==> src/rtl/bus_unpacker_pkg.sv <==
// Shared widths, types and helpers for the 5-bit to 6-bit receive gearbox.
package bus_link_pkg;

   localparam int LINK_IN_W  = 5;
   localparam int LINK_OUT_W = 6;
   localparam int LINK_ACC_W = 10;

   typedef logic [LINK_IN_W-1:0]  sym_t;
   typedef logic [LINK_OUT_W-1:0] word_t;
   typedef logic [3:0]            fill_t;
   typedef logic [LINK_ACC_W-1:0] acc_t;

   localparam fill_t IN_CNT  = 4'd5;
   localparam fill_t OUT_CNT = 4'd6;

   // Place a symbol into the accumulator so that its bit 0 lands at bit position pos.
   function automatic acc_t place_sym(input sym_t sym, input fill_t pos);
      acc_t wide;
      wide = {5'd0, sym};
      return wide << pos;
   endfunction

endpackage

==> src/rtl/bus_unpacker_if.sv <==
// Valid/ready symbol input and word output bundle of the receive gearbox.
interface bus_unpacker_if;
   import bus_link_pkg::*;

   logic  in_valid;
   sym_t  in_data;
   logic  in_ready;
   logic  out_valid;
   word_t out_data;
   logic  out_ready;
   fill_t fill;

   modport master (
      output in_valid, in_data, out_ready,
      input  in_ready, out_valid, out_data, fill
   );

   modport slave (
      input  in_valid, in_data, out_ready,
      output in_ready, out_valid, out_data, fill
   );

endinterface

==> src/rtl/bus_unpacker.sv <==
// Reassembles LSB-first 5-bit symbols into 6-bit words through a 10-bit accumulator.
module bus_unpacker
   import bus_link_pkg::*;
(
   input  logic          clk,
   input  logic          reset_n,
   input  logic          clear,
   bus_unpacker_if.slave bus
);

   acc_t  acc_q;
   acc_t  acc_d;
   acc_t  acc_base_s;
   fill_t cnt_q;
   fill_t cnt_d;
   fill_t cnt_base_s;
   logic  out_valid_s;
   logic  in_ready_s;
   logic  push_s;
   logic  pop_s;

   // out_ready reaches in_ready combinationally so a full buffer can drain and refill in one cycle.
   assign out_valid_s = (cnt_q >= OUT_CNT);
   assign in_ready_s  = !clear && ((cnt_q < OUT_CNT) || bus.out_ready);
   assign push_s      = bus.in_valid && in_ready_s;
   assign pop_s       = out_valid_s && bus.out_ready && !clear;

   assign bus.in_ready  = in_ready_s;
   assign bus.out_valid = out_valid_s;
   assign bus.out_data  = acc_q[LINK_OUT_W-1:0];
   assign bus.fill      = cnt_q;

   // Next accumulator contents: retire a word first, then merge the new symbol above what remains.
   always_comb begin
      acc_base_s = acc_q;
      cnt_base_s = cnt_q;
      acc_d      = acc_q;
      cnt_d      = cnt_q;
      if (pop_s) begin
         acc_base_s = acc_q >> LINK_OUT_W;
         cnt_base_s = cnt_q - OUT_CNT;
      end else begin
         acc_base_s = acc_q;
         cnt_base_s = cnt_q;
      end
      if (clear) begin
         acc_d = 10'd0;
         cnt_d = 4'd0;
      end else if (push_s) begin
         acc_d = acc_base_s | place_sym(bus.in_data, cnt_base_s);
         cnt_d = cnt_base_s + IN_CNT;
      end else begin
         acc_d = acc_base_s;
         cnt_d = cnt_base_s;
      end
   end

   // Accumulator and bit-count state.
   always_ff @(posedge clk or negedge reset_n) begin
      if (!reset_n) begin
         acc_q <= 10'd0;
         cnt_q <= 4'd0;
      end else begin
         acc_q <= acc_d;
         cnt_q <= cnt_d;
      end
   end

endmodule

==> src/flat_wrapper.sv <==
// flat-port wrapper written by rule: the top's interface ports become plain ports
module bus_unpacker_flat import bus_link_pkg::*;
  (clk, reset_n, clear, bus_in_valid, bus_in_data, bus_out_ready, bus_in_ready, bus_out_valid, bus_out_data, bus_fill);
  bus_unpacker_if bus_i ();
  input  logic clk;
  input  logic reset_n;
  input  logic clear;
  input wire logic [$bits(bus_i.in_valid)-1:0] bus_in_valid;
  input wire logic [$bits(bus_i.in_data)-1:0] bus_in_data;
  input wire logic [$bits(bus_i.out_ready)-1:0] bus_out_ready;
  output wire logic [$bits(bus_i.in_ready)-1:0] bus_in_ready;
  output wire logic [$bits(bus_i.out_valid)-1:0] bus_out_valid;
  output wire logic [$bits(bus_i.out_data)-1:0] bus_out_data;
  output wire logic [$bits(bus_i.fill)-1:0] bus_fill;
  assign bus_i.in_valid = bus_in_valid;
  assign bus_i.in_data = bus_in_data;
  assign bus_i.out_ready = bus_out_ready;
  assign bus_in_ready = bus_i.in_ready;
  assign bus_out_valid = bus_i.out_valid;
  assign bus_out_data = bus_i.out_data;
  assign bus_fill = bus_i.fill;
  bus_unpacker u_core (.clk(clk), .reset_n(reset_n), .clear(clear), .bus(bus_i));
endmodule
==> config.mk <==
export PLATFORM = asap7
export DESIGN_NAME = bus_unpacker_flat
export DESIGN_NICKNAME = d
export VERILOG_FILES = /design/src/rtl/bus_unpacker_pkg.sv /design/src/rtl/bus_unpacker_if.sv /design/src/rtl/bus_unpacker.sv /design/src/flat_wrapper.sv
export SDC_FILE = /design/constraint.sdc
export NUM_CORES = 1
export LEC_CHECK = 0
export ABC_AREA = 1
export ABC_CLOCK_PERIOD_IN_PS = 270
export BUFFER_PORTS_ARGS = -buffer_cell BUFx2_ASAP7_75t_R
export CAP_MARGIN = 20
export CORE_MARGIN = 3
export CORE_UTILIZATION = 40
export CORNER = BC
export DETAILED_ROUTE_END_ITERATION = 8
export GPL_ROUTABILITY_DRIVEN = 1
export SLEW_MARGIN = 20
export SYNTH_ARGS = -nofsm -noshare
export SYNTH_HDL_FRONTEND = slang
export SYNTH_SLANG_ARGS = --single-unit
==> constraint.sdc <==
# times in ps, capacitances in fF
create_clock -name clk -period 270 [get_ports clk]
set_input_delay 13.5 -clock clk [delete_from_list [all_inputs] [get_ports clk]]
set_output_delay 13.5 -clock clk [all_outputs]
set_load 2 [all_outputs]
==> asap7_excerpts/config.mk <==
# From asap7/config.mk (excerpt)
# A value set with ?= is a default, which the design's own settings replace.
export DONT_USE_CELLS          = *x1p*_ASAP7* *xp*_ASAP7*
export DONT_USE_CELLS          += SDF* ICG*
export PLACE_DENSITY ?= 0.60
export MIN_ROUTING_LAYER       ?= M2
export MIN_CLK_ROUTING_LAYER   ?= M4
export MAX_ROUTING_LAYER       ?= M7
==> asap7_excerpts/tech.lef <==
# From asap7/lef/asap7_tech_1x_201209.lef (excerpt)
LAYER M2
  TYPE ROUTING ;
  DIRECTION HORIZONTAL ;
  WIDTH 0.018 ;
  PITCH 0.045 0.036 ;
END M2
LAYER M3
  TYPE ROUTING ;
  DIRECTION VERTICAL ;
  PITCH 0.036 ;
  WIDTH 0.018 ;
END M3
LAYER M4
  TYPE ROUTING ;
  DIRECTION HORIZONTAL ;
  PITCH 0.048 ;
  WIDTH 0.024 ;
END M4
LAYER M5
  TYPE ROUTING ;
  DIRECTION VERTICAL ;
  PITCH 0.048 ;
  WIDTH 0.024 ;
END M5
LAYER M6
  TYPE ROUTING ;
  DIRECTION HORIZONTAL ;
  PITCH 0.064 ;
  WIDTH 0.032 ;
END M6
LAYER M7
  TYPE ROUTING ;
  DIRECTION VERTICAL ;
  PITCH 0.064 ;
  WIDTH 0.032 ;
  TYPE ROUTING ;
  DIRECTION VERTICAL ;
END M7
# From asap7/lef/asap7sc7p5t_28_R_1x_220121a.lef (excerpt)
SITE asap7sc7p5t
  CLASS CORE ;
  SIZE 0.054 BY 0.270 ;
END asap7sc7p5t
==> asap7_excerpts/setRC.tcl <==
# From asap7/setRC.tcl (excerpt)
# Resistance in kohm and capacitance in fF, per um of wire. Final timing uses extracted values instead.
set_layer_rc -layer M2 -resistance 4.62311E-02 -capacitance 1.84542E-01
set_layer_rc -layer M3 -resistance 3.63251E-02 -capacitance 1.53955E-01
set_layer_rc -layer M4 -resistance 2.03083E-02 -capacitance 1.89434E-01
set_layer_rc -layer M5 -resistance 1.93005E-02 -capacitance 1.71593E-01
set_layer_rc -layer M6 -resistance 1.18619E-02 -capacitance 1.76146E-01
set_layer_rc -layer M7 -resistance 1.25311E-02 -capacitance 1.47030E-01
set_wire_rc -signal -resistance 3.23151E-02 -capacitance 1.73323E-01
set_wire_rc -clock -resistance 5.13971E-02 -capacitance 1.44549E-01
==> asap7_excerpts/cells.lib <==
/* An excerpt, not the whole library; the values are those that the flow read. It holds, for a
   selection of cell families, the type with the most instances after synthesis of run 1. Some cells
   of the worst setup path after layout of run 1 are included. Delay tables are given for some arcs
   of that path. Units and nominal conditions, the same in each file, are given once. Everything
   else is left out. */
/* asap7/lib/NLDM/asap7sc7p5t_AO_RVT_FF_nldm_211120.lib.gz */
library (asap7sc7p5t_AO_RVT_FF_nldm_211120) {
  delay_model : table_lookup;
  capacitive_load_unit (1,ff);
  leakage_power_unit : "1pW";
  time_unit : "1ps";
  voltage_unit : "1V";
  input_threshold_pct_fall : 50;
  input_threshold_pct_rise : 50;
  nom_temperature : 0;
  nom_voltage : 0.77;
  output_threshold_pct_fall : 50;
  output_threshold_pct_rise : 50;
  slew_lower_threshold_pct_fall : 10;
  slew_lower_threshold_pct_rise : 10;
  slew_upper_threshold_pct_fall : 90;
  slew_upper_threshold_pct_rise : 90;
  operating_conditions (PVT_0P77V_0C) {
    process : 1;
    temperature : 0;
    voltage : 0.77;
  }
  cell (AOI21x1_ASAP7_75t_R) {
    area : 0.11664;
    leakage_power () {
      value : 80.7926;
    }
    pin (Y) {
      direction : output;
      function : "(!A1 * !B) + (!A2 * !B)";
    }
    pin (A1) {
      direction : input;
      capacitance : 1.23979;
    }
    pin (A2) {
      direction : input;
      capacitance : 1.08977;
    }
    pin (B) {
      direction : input;
      capacitance : 1.24162;
    }
  }
}
/* asap7/lib/NLDM/asap7sc7p5t_INVBUF_RVT_FF_nldm_220122.lib.gz */
library (asap7sc7p5t_INVBUF_RVT_FF_nldm_211120) {
  cell (INVx1_ASAP7_75t_R) {
    area : 0.04374;
    leakage_power () {
      value : 32.6162;
    }
    pin (Y) {
      direction : output;
      function : "!A";
    }
    pin (A) {
      direction : input;
      capacitance : 0.683716;
    }
  }
}
/* asap7/lib/NLDM/asap7sc7p5t_SIMPLE_RVT_FF_nldm_211120.lib.gz */
library (asap7sc7p5t_SIMPLE_RVT_FF_nldm_250407) {
  lu_table_template (delay_template_7x7) {
    variable_1 : input_net_transition;
    variable_2 : total_output_net_capacitance;
  }
  cell (NAND2x1_ASAP7_75t_R) {
    area : 0.08748;
    cell_leakage_power : 73.0228;
    leakage_power () {
      value : 73.0228;
    }
    pin (Y) {
      direction : output;
      function : "(!A) + (!B)";
    }
    pin (A) {
      direction : input;
      capacitance : 1.07898;
    }
    pin (B) {
      direction : input;
      capacitance : 1.08055;
    }
  }
  cell (NAND2x2_ASAP7_75t_R) {
    area : 0.1458;
    pin (Y) {
      direction : output;
      function : "(!A) + (!B)";
      timing () {
        related_pin : "B";
        timing_sense : negative_unate;
        timing_type : combinational;
        cell_rise (delay_template_7x7) {
          index_1 ("5, 10, 20, 40, 80, 160, 320");
          index_2 ("1.44, 2.88, 5.76, 11.52, 23.04, 46.08, 92.16");
          values ( \
            "6.34255, 8.44249, 12.4331, 20.1678, 35.4578, 65.9191, 126.773", \
            "7.92297, 10.0419, 14.0515, 21.8378, 37.182, 67.673, 128.519", \
            "10.1703, 12.9648, 17.418, 25.23, 40.6147, 71.1516, 132.055", \
            "13.4707, 17.103, 22.9483, 32.1045, 47.5638, 78.1597, 139.102", \
            "18.4065, 23.1983, 30.8732, 42.9056, 61.3501, 92.3147, 153.208", \
            "26.0384, 32.2279, 42.4121, 58.3301, 82.613, 119.963, 181.664", \
            "38.362, 46.5426, 59.8287, 80.7345, 113.105, 162.384, 237.035" \
          );
        }
      }
    }
    pin (A) {
      direction : input;
      capacitance : 2.09909;
    }
    pin (B) {
      direction : input;
      capacitance : 2.22176;
    }
  }
  cell (NOR2x1_ASAP7_75t_R) {
    area : 0.08748;
    cell_leakage_power : 45.8729;
    leakage_power () {
      value : 45.8729;
    }
    pin (Y) {
      direction : output;
      function : "(!A * !B)";
    }
    pin (A) {
      direction : input;
      capacitance : 1.08944;
    }
    pin (B) {
      direction : input;
      capacitance : 1.10419;
    }
  }
  cell (NOR2x2_ASAP7_75t_R) {
    area : 0.1458;
    pin (Y) {
      direction : output;
      function : "(!A * !B)";
      timing () {
        related_pin : "B";
        timing_sense : negative_unate;
        timing_type : combinational;
        cell_rise (delay_template_7x7) {
          index_1 ("5, 10, 20, 40, 80, 160, 320");
          index_2 ("1.44, 2.88, 5.76, 11.52, 23.04, 46.08, 92.16");
          values ( \
            "6.09016, 8.06951, 11.8775, 19.3542, 34.1921, 63.8194, 123.039", \
            "7.48035, 9.57951, 13.4041, 20.9057, 35.7729, 65.4195, 124.63", \
            "9.25752, 12.0381, 16.54, 24.08, 38.9748, 68.6449, 127.871", \
            "11.6423, 15.2468, 21.14, 30.3126, 45.4381, 75.0007, 134.34", \
            "14.76, 19.5049, 27.2185, 39.2934, 57.8292, 88.1072, 147.358", \
            "18.9692, 25.131, 35.1373, 51.0353, 75.4672, 112.901, 173.518", \
            "24.5708, 32.5985, 45.5831, 66.4232, 98.5469, 147.987, 223.113" \
          );
        }
      }
    }
    pin (A) {
      direction : input;
      capacitance : 2.10831;
    }
    pin (B) {
      direction : input;
      capacitance : 2.22658;
    }
  }
}
/* asap7/lib/NLDM/asap7sc7p5t_SEQ_RVT_FF_nldm_220123.lib */
library (asap7sc7p5t_SEQ_RVT_FF_nldm_220123) {
  lu_table_template (delay_template_7x7) {
    variable_1 : input_net_transition;
    variable_2 : total_output_net_capacitance;
  }
  cell (DFFASRHQNx1_ASAP7_75t_R) {
    area : 0.37908;
    leakage_power () {
      value : 190.671;
    }
    pin (QN) {
      direction : output;
      function : "IQN";
      timing () {
        related_pin : "CLK";
        timing_sense : non_unate;
        timing_type : rising_edge;
        cell_rise (delay_template_7x7) {
          index_1 ("5, 10, 20, 40, 80, 160, 320");
          index_2 ("0.72, 1.44, 2.88, 5.76, 11.52, 23.04, 46.08");
          values ( \
            "36.9439, 40.4758, 46.3054, 55.9834, 72.4464, 103.23, 163.707", \
            "38.459, 42.001, 47.8334, 57.5094, 74.0094, 104.727, 165.441", \
            "41.1668, 44.7092, 50.5411, 60.2201, 76.7139, 107.432, 168.159", \
            "45.1073, 48.6359, 54.4694, 64.1477, 80.6348, 111.372, 172.001", \
            "50.24, 53.786, 59.6159, 69.2883, 85.7843, 116.456, 177.253", \
            "56.9003, 60.432, 66.263, 75.9417, 92.3965, 123.158, 183.723", \
            "64.9872, 68.507, 74.3301, 83.9773, 100.474, 131.281, 191.669" \
          );
        }
      }
    }
    pin (CLK) {
      direction : input;
      capacitance : 0.503152;
    }
    pin (D) {
      direction : input;
      capacitance : 0.623429;
    }
    pin (RESETN) {
      direction : input;
      capacitance : 0.802909;
    }
    pin (SETN) {
      direction : input;
      capacitance : 1.16446;
    }
    ff (IQN,IQNN) {
      clear : "!SETN";
      clocked_on : "CLK";
      next_state : "!D";
      preset : "!RESETN";
    }
  }
}
-- Use of the excerpt's cells after synthesis of run 1
- instances and area (cell ; count ; total area (um^2)):
    AOI21x1 ; 22 ; 2.566
    INVx1 ; 19 ; 0.831
    NOR2x1 ; 16 ; 1.400
    NAND2x1 ; 15 ; 1.312
    DFFASRHQNx1 ; 14 ; 5.307
    NAND2x2 ; 6 ; 0.875
    NOR2x2 ; 3 ; 0.437
    other types (15) ; 55 ; 5.788
    all cells ; 150 ; 18.517

-- Cell delays on the worst setup path of the routed design of run 1
Extracted parasitics: loads include the wires, and delays are computed at the effective capacitance, not at the whole load.
- path kind: register to register
- clock arrival at the launching flip-flop: 31.8 ps
- arc by arc (cell ; arc ; edge in and out ; input wire delay (ps) ; slew at the input (ps) ; load capacitance (fF) ; cell delay (ps) ; arrival at the output (ps)):
    DFFASRHQNx1 ; CLK to QN ; rise to rise ; 0.0 ; 19.7 ; 5.66 ; 59.5 ; 91.3
    OAI21x1 ; A2 to Y ; rise to fall ; 0.5 ; 44.3 ; 6.78 ; 25.4 ; 117.2
    NAND2x2 ; B to Y ; fall to rise ; 0.5 ; 39.2 ; 10.10 ; 28.9 ; 146.6
    NOR2x1 ; B to Y ; rise to fall ; 0.6 ; 41.3 ; 3.53 ; 21.9 ; 169.1
    NOR2x2 ; B to Y ; fall to rise ; 0.5 ; 27.8 ; 6.90 ; 19.6 ; 189.2
    INVx1 ; A to Y ; rise to fall ; 0.8 ; 28.4 ; 3.57 ; 17.9 ; 207.9
    AOI21x1 ; B to Y ; fall to rise ; 0.1 ; 24.0 ; 1.39 ; 14.4 ; 222.4
    OAI21x1 ; A2 to Y ; rise to fall ; 0.2 ; 17.1 ; 1.54 ; 9.9 ; 232.5
    AOI21x1 ; A2 to Y ; fall to rise ; 0.2 ; 14.5 ; 0.68 ; 9.5 ; 242.2
- arrival time: 242.2 ps
- data required time: 288.4 ps
- slack: 46.1 ps

==> metrics.md, run 1 <==
| Metric | Value |
|---|---|
| Worst Setup Path Type | `reg2reg` |
| # fillers | `251` |
| Leakage power | `10.6 nW` |
| Post-CTS Setup Bufs | `0` |
| CTS max path bufs | `2` |
| 1st-iter DRT viols | `9` |
| Critical Path Source Type | `flip-flop` |
| # H-tree levels | `1` |
| GRT overflow | `0` |
| Register area share after synthesis | `0.287` |
| Status | `completed` |
| Compound-cell area share of the yosys netlist | `0.269` |
| Root Buffer | `BUFx2` |
| Setup tns final | `0 ps` |
| Slew headroom | `0.752` |
| Worst path cell trace | `OAI21x1 -> NAND2x2 -> NOR2x1 -> NOR2x2 -> INVx1 -> AOI21x1 -> OAI21x1 -> AOI21x1` |
| Maxcap violations | `0` |
| Clock Latency Late Sink | `32 ps` |
| Total core area | `43.7 um^2` |
| R2R Setup Slk | `46 ps` |
| Min Tclk post-route | `224 ps` |
| Final ANT Viol Nets | `0` |
| P per Cell Area | `9590 nW/um^2` |
| Simple-gate share of the synthesized area | `0.298` |
| Rows | `24` |
| Die width | `12.8 um` |
| Critical path required time | `288 ps` |
| Nets | `190` |
| Clk sink count | `14` |
| Worst-path fanout max | `10` |
| FF+latch count, synth | `14` |
| Worst-Margin Slew | `79.2 ps` |
| Hold Path Class | `in2async` |
| Achievable frequency | `4470 MHz` |
| Number of global-route vias before repair | `1237` |
| Largest net degree at the start of global routing | `16` |
| Largest family of logic cells by synthesized area | `simple AND/OR/NAND/NOR gates` |
| Total number of vias | `1253` |
| Final hold vios | `0` |
| Detailed placer's ending HPWL | `311 um` |
| DP Worst Slack | `48.2 ps` |
| Vert. Die Dim | `12.8 um` |
| GP Congestion | `0.479` |
| Dpl cells | `221` |
| Clk slew on worst S/H paths | `20 ps` |
| CP max stage delay | `60 ps` |
| Drt first pass iters | `2` |
| Wire length per cell | `1.60 um` |
| Adder-Cell Fraction of Synth Area | `0` |
| DIE AREA | `164 um^2` |
| Layout overhead on the synthesized area | `15.7%` |
| Initial Util | `0.423` |
| Synth unique cells | `22` |
| Post-Layout Inst Area | `21.4 um^2` |
| Max Slew Vio Count | `0` |
| Routed WL | `363 um` |
| First-pass GRT wire length | `584 um` |
| Share of cells above drive strength 1 | `0.274` |
| Drt drc | `0` |
| Cell count after synthesis | `150` |
| Total CTS buffers | `3` |
| Critical Path End Type | `flip-flop` |
| Post-Syn Area | `18.5 um^2` |
| CP top delay family | `simple AND/OR/NAND/NOR gates` |
| Xor and xnor area share after synthesis | `0.0173` |
| Most common cell after layout, fill and taps aside | `BUFx2` |
| CTS tree | `done` |
| Buf/Inv on CP | `1` |
| Peak supply drop | `0.00188 V` |
| Final Non-Filler Cells | `227` |
| Endpoints failing setup | `0` |
| Yosys Warn Count | `1` |
| Fin crit share | `0.829` |
| Layout Skew | `2.18 ps` |
| Port buffer count | `21` |
| Drt via density | `5.52` |
| Crit path max-delay cell type | `DFFASRHQNx1` |
| Total GRT Usage | `0.0278` |
| Post-place instance area | `20.9 um^2` |
| RSZ-0062 raised after global routing | `false` |
| Most frequent cells in the layout | `26 x BUFx2, 22 x AOI21x1, 19 x INVx1` |
| Final WS setup | `46.1 ps` |
| CP arrival | `242 ps` |
| Ant diodes | `0` |
| # IOs | `22` |
| Avg Synthesized Cell Area | `0.123 um^2` |
where the power goes:
part / switching, W / internal, W / total (W)
clock network: 0.0000267 / 0.0000316 / 0.0000583
logic: 0.0000540 / 0.0000315 / 0.0000855
registers: 0.00000669 / 0.0000551 / 0.0000618
total: 0.0000874 / 0.000118 / 0.000205
synthesized netlist by cell type (all sizes together):
library cell | instances | share of area
BUF | 13 | 0.071
TIEHI | 1 | 0.0024
AND2 | 5 | 0.027
OAI21 | 13 | 0.082
DFFASRHQN | 14 | 0.29
AOI21 | 22 | 0.14
OA21 | 1 | 0.0055
AO21 | 9 | 0.043
NAND3 | 4 | 0.035
NOR2 | 19 | 0.099
AND3 | 4 | 0.019
NAND2 | 21 | 0.12
XNOR2 | 1 | 0.0087
XOR2 | 1 | 0.0087
INV | 22 | 0.057
stage by stage:
step	util	power, W	hold slack (ps)
floorplan	-	0.000140	-3.40
CTS	0.490	0.000208	6.83
global route	0.490	0.000213	7.60
global placement	0.477	0.000149	18.6
detailed placement	0.477	0.000149	19.0
finish	0.490	0.000205	7.70
worst register-to-register path: stages, from the launching register on:
cell and delay (ps):
DFFASRHQNx1 60, OAI21x1 26, NAND2x2 29, NOR2x1 23, NOR2x2 20, INVx1 19, AOI21x1 15, OAI21x1 10
AOI21x1 10
logic make-up (layout without fill, tap and decap cells):
kind of cell           Yosys count  count (layout)
AO/OA/AOI/OAI                   45              45
XOR/XNOR                         2               2
buffers and inverters           35              51
AND/OR/NAND/NOR                 53              53
other                            1              14
flip-flops                      14              14
state kept, by name, indices dropped and copies added, names as in the netlist:
| name | count |
|---|---|
| u_core.bus.fill | 4 |
| u_core.acc_q | 10 |
cell type report:
class | instances | area [um^2] | area share
Multi-Input combinational cell | 100 | 10.8 | 0.504
Sequential cell | 14 | 5.31 | 0.248
Timing Repair Buffer | 25 | 1.85 | 0.0865
Tap cell | 48 | 1.40 | 0.0654
Inverter | 22 | 1.05 | 0.0490
Tie cell | 14 | 0.612 | 0.0286
Clock buffer | 4 | 0.394 | 0.0184
final timing paths:
kind / startpoint / endpoint / cells past startpoint
worst min-delay path: reset_n / u_core.acc_q[8] / 3
max in group asynchronous: reset_n / u_core.acc_q[9] / 3
worst min register to register: u_core.acc_q[7] / u_core.acc_q[7] / 2
min in group clk: clear / u_core.bus.fill[3] / 3
worst max-delay path: u_core.bus.fill[1] / u_core.acc_q[4] / 8
worst max register to register: u_core.bus.fill[1] / u_core.acc_q[4] / 8
per-layer routing:
metal | routed length (um) | track usage
M3 | 173 | 0.0534
M5 | 13 | 0.00909
M6 | 0 | 0
M7 | 0 | 0
M4 | 41 | 0.0176
M2 | 134 | 0.0551
what timing repair did:
item,4_1_cts,5_1_grt
endpoints found under the hold margin,14,0
resized for setup,0,0
hold buffers,2,0
No activity file was read; power rests on OpenSTA's default activity.
==> run 2, diff against run 1 <==
--- a/config.mk
+++ b/config.mk
@@ -6,7 +6,7 @@
 export NUM_CORES = 1
 export LEC_CHECK = 0
 export ABC_AREA = 1
-export ABC_CLOCK_PERIOD_IN_PS = 270
+export ABC_CLOCK_PERIOD_IN_PS = 180
 export BUFFER_PORTS_ARGS = -buffer_cell BUFx2_ASAP7_75t_R
 export CAP_MARGIN = 20
 export CORE_MARGIN = 3
==> constraint.sdc (replaced) <==
# times in ps, capacitances in fF
create_clock -name clk -period 180 [get_ports clk]
set_input_delay 9 -clock clk [delete_from_list [all_inputs] [get_ports clk]]
set_output_delay 9 -clock clk [all_outputs]
set_load 2 [all_outputs]
==> run 2 against run 1 <==
The flow now finishes with violations (setup timing). Sequential power rose by 40%. Clock power rose by 51%. Register-to-register slack got worse by 51 ps. Clock-buffer cell count did not move. Fmax rose by 21%. Cell count rose by 7.5%. Power rose by 62%. Non-clock buffer count rose by 17. Largest cell class unchanged.
==> metrics.md, run 2 (same netlist as run 1, synthesis figures left out) <==
| Metric | Value |
|---|---|
| Status | `finished with violations` |
| Violated checks | `setup timing` |
| Most common cell after layout, fill and taps aside | `BUFx2` |
| Buf/Inv on CP | `1` |
| Storage cell area | `5.31 um^2` |
| # fillers | `261` |
| Number of global-route vias before repair | `1321` |
| Fin crit share | `1.03` |
| Largest net degree at the start of global routing | `15` |
| Worst-path fanout max | `6` |
| Final hold vios | `0` |
| Drt first pass iters | `2` |
| Total GRT Usage | `0.0304` |
| Detailed placer's ending HPWL | `337 um` |
| Slew headroom | `0.844` |
| Clk pwr share | `0.264` |
| Wire length per cell | `1.61 um` |
| Final WS setup | `-5.33 ps` |
| Switching power | `0.000142 W` |
| Largest Register | `u_core.acc_q` |
| P per Cell Area | `13900 nW/um^2` |
| Crit-path most repeated cell | `AOI21x1` |
| Min Tclk post-route | `185 ps` |
| GP Congestion | `0.494` |
| Final Power | `0.000333 W` |
| CP top delay family | `simple AND/OR/NAND/NOR gates` |
| Worst Setup Path Type | `reg2reg` |
| Peak supply drop | `0.00261 V` |
| Drt via density | `5.61` |
| Maxcap violations | `0` |
| Crit path to | `u_core.acc_q[1]` |
| # H-tree levels | `1` |
| Total core area | `43.7 um^2` |
| Most frequent cells in the layout | `26 x BUFx2, 22 x AOI21x1, 17 x INVx1` |
| Net Sw Frac | `0.426` |
| 1st-iter DRT viols | `23` |
| Clock Latency Late Sink | `32 ps` |
| Layout Skew | `2.51 ps` |
| Worst r2r dst | `u_core.acc_q[1]` |
| Share of cells above drive strength 1 | `0.388` |
| Critical path depth | `8` |
| Port buffer count | `21` |
| CTS max path bufs | `2` |
| DIE AREA | `164 um^2` |
| Crit path from | `u_core.bus.fill[3]` |
| Reg power frac | `0.261` |
| Critical Path End Type | `flip-flop` |
| Initial Util | `0.423` |
| Largest register FFs | `10` |
| Vert. Die Dim | `12.8 um` |
| Leakage power | `13.5 nW` |
| Endpoints failing setup | `12` |
| CTS tree | `done` |
| Hold Path Class | `in2async` |
| Footprint of the multi-input gates | `11.6 um^2` |
| Critical Path Source Type | `flip-flop` |
| CP arrival | `204 ps` |
| Worst-Margin Slew | `49.9 ps` |
| R2R Setup Slk | `-5 ps` |
| Ant diodes | `0` |
| GRT overflow | `0` |
| Total number of vias | `1368` |
| Clk slew on worst S/H paths | `20 ps` |
| Max Slew Vio Count | `0` |
| First-pass GRT wire length | `645 um` |
| Clk sink count | `14` |
| Root Buffer | `BUFx2` |
| Total CTS buffers | `3` |
| Crit path max-delay cell type | `DFFASRHQNx1` |
| Layout overhead on the synthesized area | `29.5%` |
| Routed WL | `394 um` |
| RSZ-0062 raised after global routing | `true` |
| # IOs | `22` |
| Rows | `24` |
| CP max stage delay | `49 ps` |
| Post-place instance area | `22.6 um^2` |
| Nets | `207` |
| R2R cell count | `8` |
| Worst path cell trace | `OAI21x1 -> BUFx6f -> AOI21x1 -> NAND2x2 -> NOR2x2 -> AND2x4 -> NAND2x1 -> AOI21x1` |
| Achievable frequency | `5400 MHz` |
| Drt drc | `0` |
| Critical path required time | `199 ps` |
| Post-Layout Inst Area | `24.0 um^2` |
| Internal Pwr Total | `0.000191 W` |
| Final ANT Viol Nets | `0` |
| Comb pwr share | `0.475` |
| Die width | `12.8 um` |
| Reg-to-Reg Start | `u_core.bus.fill[3]` |
run 2: layout make-up:
class / instances / share of cell area
Clock buffer: 4 / 0.0164
Inverter: 22 / 0.0450
Multi-Input combinational cell: 100 / 0.485
Sequential cell: 14 / 0.221
Tap cell: 48 / 0.0584
Tie cell: 14 / 0.0255
Timing Repair Buffer: 42 / 0.149
run 2: worst register-to-register path: stages (launching register included):
cell	delay (ps)
DFFASRHQNx1	49
OAI21x1	23
BUFx6f	19
AOI21x1	13
NAND2x2	16
NOR2x2	12
AND2x4	20
NAND2x1	11
AOI21x1	9
run 2: worst min-delay path by stage:
stage                      endpoint  slack (ps)  startpoint
floorplan           u_core.acc_q[0]          -8     reset_n
global placement    u_core.acc_q[0]          14     reset_n
detailed placement  u_core.acc_q[1]          15     reset_n
CTS                 u_core.acc_q[1]           2     reset_n
global route        u_core.acc_q[1]           2     reset_n
finish              u_core.acc_q[1]           1     reset_n
run 2: timing repair:
item | in CTS | in global routing
gates resized for setup | 6 | 3
hold buffers | 2 | 0
endpoints found under the setup margin | 11 | 13
pin swaps | 17 | 15
gates cloned | 0 | 0
setup buffers | 1 | 0
endpoints found under the hold margin | 14 | 0
run 2: power by group through the flow:
stage | sequential [W] | clock, W | combinational, W
2_1_floorplan | 0.0000883 | 0 | 0.000123
3_3_place_gp | 0.0000890 | 0 | 0.000151
3_5_place_dp | 0.0000892 | 0 | 0.000152
4_1_cts | 0.0000868 | 0.0000904 | 0.000158
5_1_grt | 0.0000872 | 0.0000925 | 0.000166
6_report | 0.0000868 | 0.0000878 | 0.000158
run 2: stage by stage:
| step | utilization | setup WS [ps] | TNS (ps) | cells | hold slack (ps) |
|---|---|---|---|---|---|
| 6_report | 0.548 | -5.33 | -40.7 | 244 | 1.32 |
| 3_5_place_dp | 0.517 | -2.11 | -6.73 | 237 | 14.9 |
| 5_1_grt | 0.548 | -11.3 | -116 | 244 | 2.35 |
| 3_3_place_gp | 0.517 | -0.131 | -0.141 | 237 | 14.3 |
| 2_1_floorplan | - | -12.8 | -142 | 163 | -7.90 |
| 4_1_cts | 0.543 | -2.58 | -12.0 | 244 | 1.86 |
run 2: layer usage:
layer	vias to the layer above	track usage	wire (um)
M7	-	0	0
M6	0	0	0
M5	0	0.00934	12
M4	16	0.0184	41
M3	51	0.0586	189
M2	760	0.0618	151
M1	541	-	-
==> run 3, diff against run 2 <==
--- a/config.mk
+++ b/config.mk
@@ -10,10 +10,11 @@
 export BUFFER_PORTS_ARGS = -buffer_cell BUFx2_ASAP7_75t_R
 export CAP_MARGIN = 20
 export CORE_MARGIN = 3
-export CORE_UTILIZATION = 40
+export CORE_UTILIZATION = 51
 export CORNER = BC
 export DETAILED_ROUTE_END_ITERATION = 8
 export GPL_ROUTABILITY_DRIVEN = 1
+export PLACE_DENSITY = 0.77
 export SLEW_MARGIN = 20
 export SYNTH_ARGS = -nofsm -noshare
 export SYNTH_HDL_FRONTEND = slang
==> run 3 against run 2 <==
Sequential share of layout area increased by 0.48 points. The flow still finishes with violations (setup timing). Die area fell by 12%. Via count shrank 1.7%. Critical path type unchanged. Register-to-register slack better by 2 ps.
==> metrics.md, run 3 (same netlist as run 1, synthesis figures left out) <==
| Metric | Value |
|---|---|
| Leakage power | `13.4 nW` |
| Worst-Margin Slew | `47.6 ps` |
| # IOs | `22` |
| Critical path required time | `200 ps` |
| Total GRT Usage | `0.0332` |
| Endpoints failing setup | `11` |
| Port buffer count | `21` |
| Largest Register | `u_core.acc_q` |
| Final hold vios | `0` |
| Footprint of the multi-input gates | `11.0 um^2` |
| Layout Skew | `1.79 ps` |
| Final Power | `0.000329 W` |
| Final WS setup | `-3.04 ps` |
| Largest register FFs | `10` |
| Fin crit share | `1.02` |
| DP Worst Slack | `-7.29 ps` |
| Total CTS buffers | `3` |
| Achievable frequency | `5460 MHz` |
| Critical Path Source Type | `flip-flop` |
| Layout overhead on the synthesized area | `26.8%` |
| Clk slew on worst S/H paths | `20 ps` |
| Violated checks | `setup timing` |
| Max Slew Vio Count | `0` |
| First-pass GRT wire length | `643 um` |
| Clock Latency Late Sink | `32 ps` |
| Largest net degree at the start of global routing | `15` |
| WL M2 | `138 um` |
| Maxcap violations | `0` |
| GRT overflow | `0` |
| Status | `finished with violations` |
| CP arrival | `203 ps` |
| Peak supply drop | `0.00402 V` |
| Slew headroom | `0.851` |
| CTS max path bufs | `2` |
| CTS tree | `done` |
| Drt via density | `5.56` |
| Storage cell area | `5.31 um^2` |
| Routed wl M3 | `177 um` |
| Worst-path fanout max | `5` |
| Number of global-route vias before repair | `1345` |
| Final ANT Viol Nets | `0` |
| Min Tclk post-route | `183 ps` |
| P per Cell Area | `14000 nW/um^2` |
| Total core area | `34.0 um^2` |
| # H-tree levels | `1` |
| Initial Util | `0.545` |
| Hold Path Class | `in2async` |
| RSZ-0062 raised after global routing | `true` |
| Clk sink count | `14` |
| Drt drc | `0` |
| Share of cells above drive strength 1 | `0.370` |
| Vert. Die Dim | `12.0 um` |
| Drt first pass iters | `3` |
| Detailed placer's ending HPWL | `326 um` |
| # fillers | `187` |
| Worst Setup Path Type | `reg2reg` |
| Routed WL | `376 um` |
| Nets | `211` |
| GP Congestion | `0.479` |
| Die width | `12.0 um` |
| Critical Path End Type | `flip-flop` |
| Ant diodes | `0` |
| Most common cell after layout, fill and taps aside | `BUFx2` |
| Most frequent cells in the layout | `26 x BUFx2, 22 x AOI21x1, 20 x BUFx3` |
| Total number of vias | `1345` |
| Rows | `21` |
| DIE AREA | `145 um^2` |
| WL M4 | `46 um` |
| 1st-iter DRT viols | `24` |
| Wire length per cell | `1.55 um` |
| Root Buffer | `BUFx2` |
==> run 3: power breakdown <==
part | total, W | internal [W] | switching [W]
Clock | 0.0000884 | 0.0000474 | 0.0000410
Combinational | 0.000154 | 0.0000614 | 0.0000928
Sequential | 0.0000868 | 0.0000825 | 0.00000434
==> run 3: timing repair <==
item,CTS,global route
pin swaps,9,1
resized for setup,2,0
hold endpoints to repair,14,0
setup buffers,3,2
setup endpoints to repair,12,13
cloned,0,0
hold buffers,2,0
==> run 3: final timing paths <==
check / startpoint / endpoint / slack [ps] / depth (start not counted)
worst max-delay path: u_core.bus.fill[3] / u_core.acc_q[7] / -3 / 8
worst min-delay path: reset_n / u_core.bus.fill[2] / 2 / 3
worst max register to register: u_core.bus.fill[3] / u_core.acc_q[7] / -3 / 8
worst min register to register: u_core.acc_q[7] / u_core.acc_q[7] / 49 / 2
max in group asynchronous: reset_n / u_core.acc_q[4] / 166 / 3
min in group clk: bus_in_valid / u_core.bus.fill[0] / 10 / 5
==> run 3: per-layer routing <==
layer | part of all wire | global-route usage | vias up
M6 | 0 | 0 | 0
M3 | 0.47 | 0.0630 | 57
M5 | 0.037 | 0.00850 | 0
M2 | 0.37 | 0.0707 | 724
M1 | - | - | 551
M4 | 0.12 | 0.0194 | 13
M7 | 0 | 0 | -
==> run 3: final cells by class <==
type,instances,share of cell area
multi-input combinational,100,0.468
sequential,14,0.226
timing repair buffer,46,0.165
tie,14,0.0261
clock buffer,4,0.0168
inverter,22,0.0460
tap,42,0.0522
==> run 3: metrics by stage <==
step | utilization | TNS [ps] | area [um^2] | hold WS [ps] | std cells
4_1_cts | 0.686 | -17.4 | 23.3 | 2.69 | 240
5_1_grt | 0.691 | -101 | 23.5 | 2.12 | 242
6_report | 0.691 | -21.7 | 23.5 | 1.93 | 242
3_5_place_dp | 0.660 | -62.1 | 22.4 | 14.1 | 231
2_1_floorplan | - | -142 | 19.3 | -7.90 | 163
3_3_place_gp | 0.660 | -27.3 | 22.4 | 14.0 | 231
==> run 3: worst max-delay path, cell delays in order (launching register included) <==
cell         delay [ps]
DFFASRHQNx1          48
OAI21x1              22
BUFx3                21
AOI21x1              15
NOR2x2               17
BUFx3                18
AOI21x1              10
OAI21x1              10
AOI21x1               8
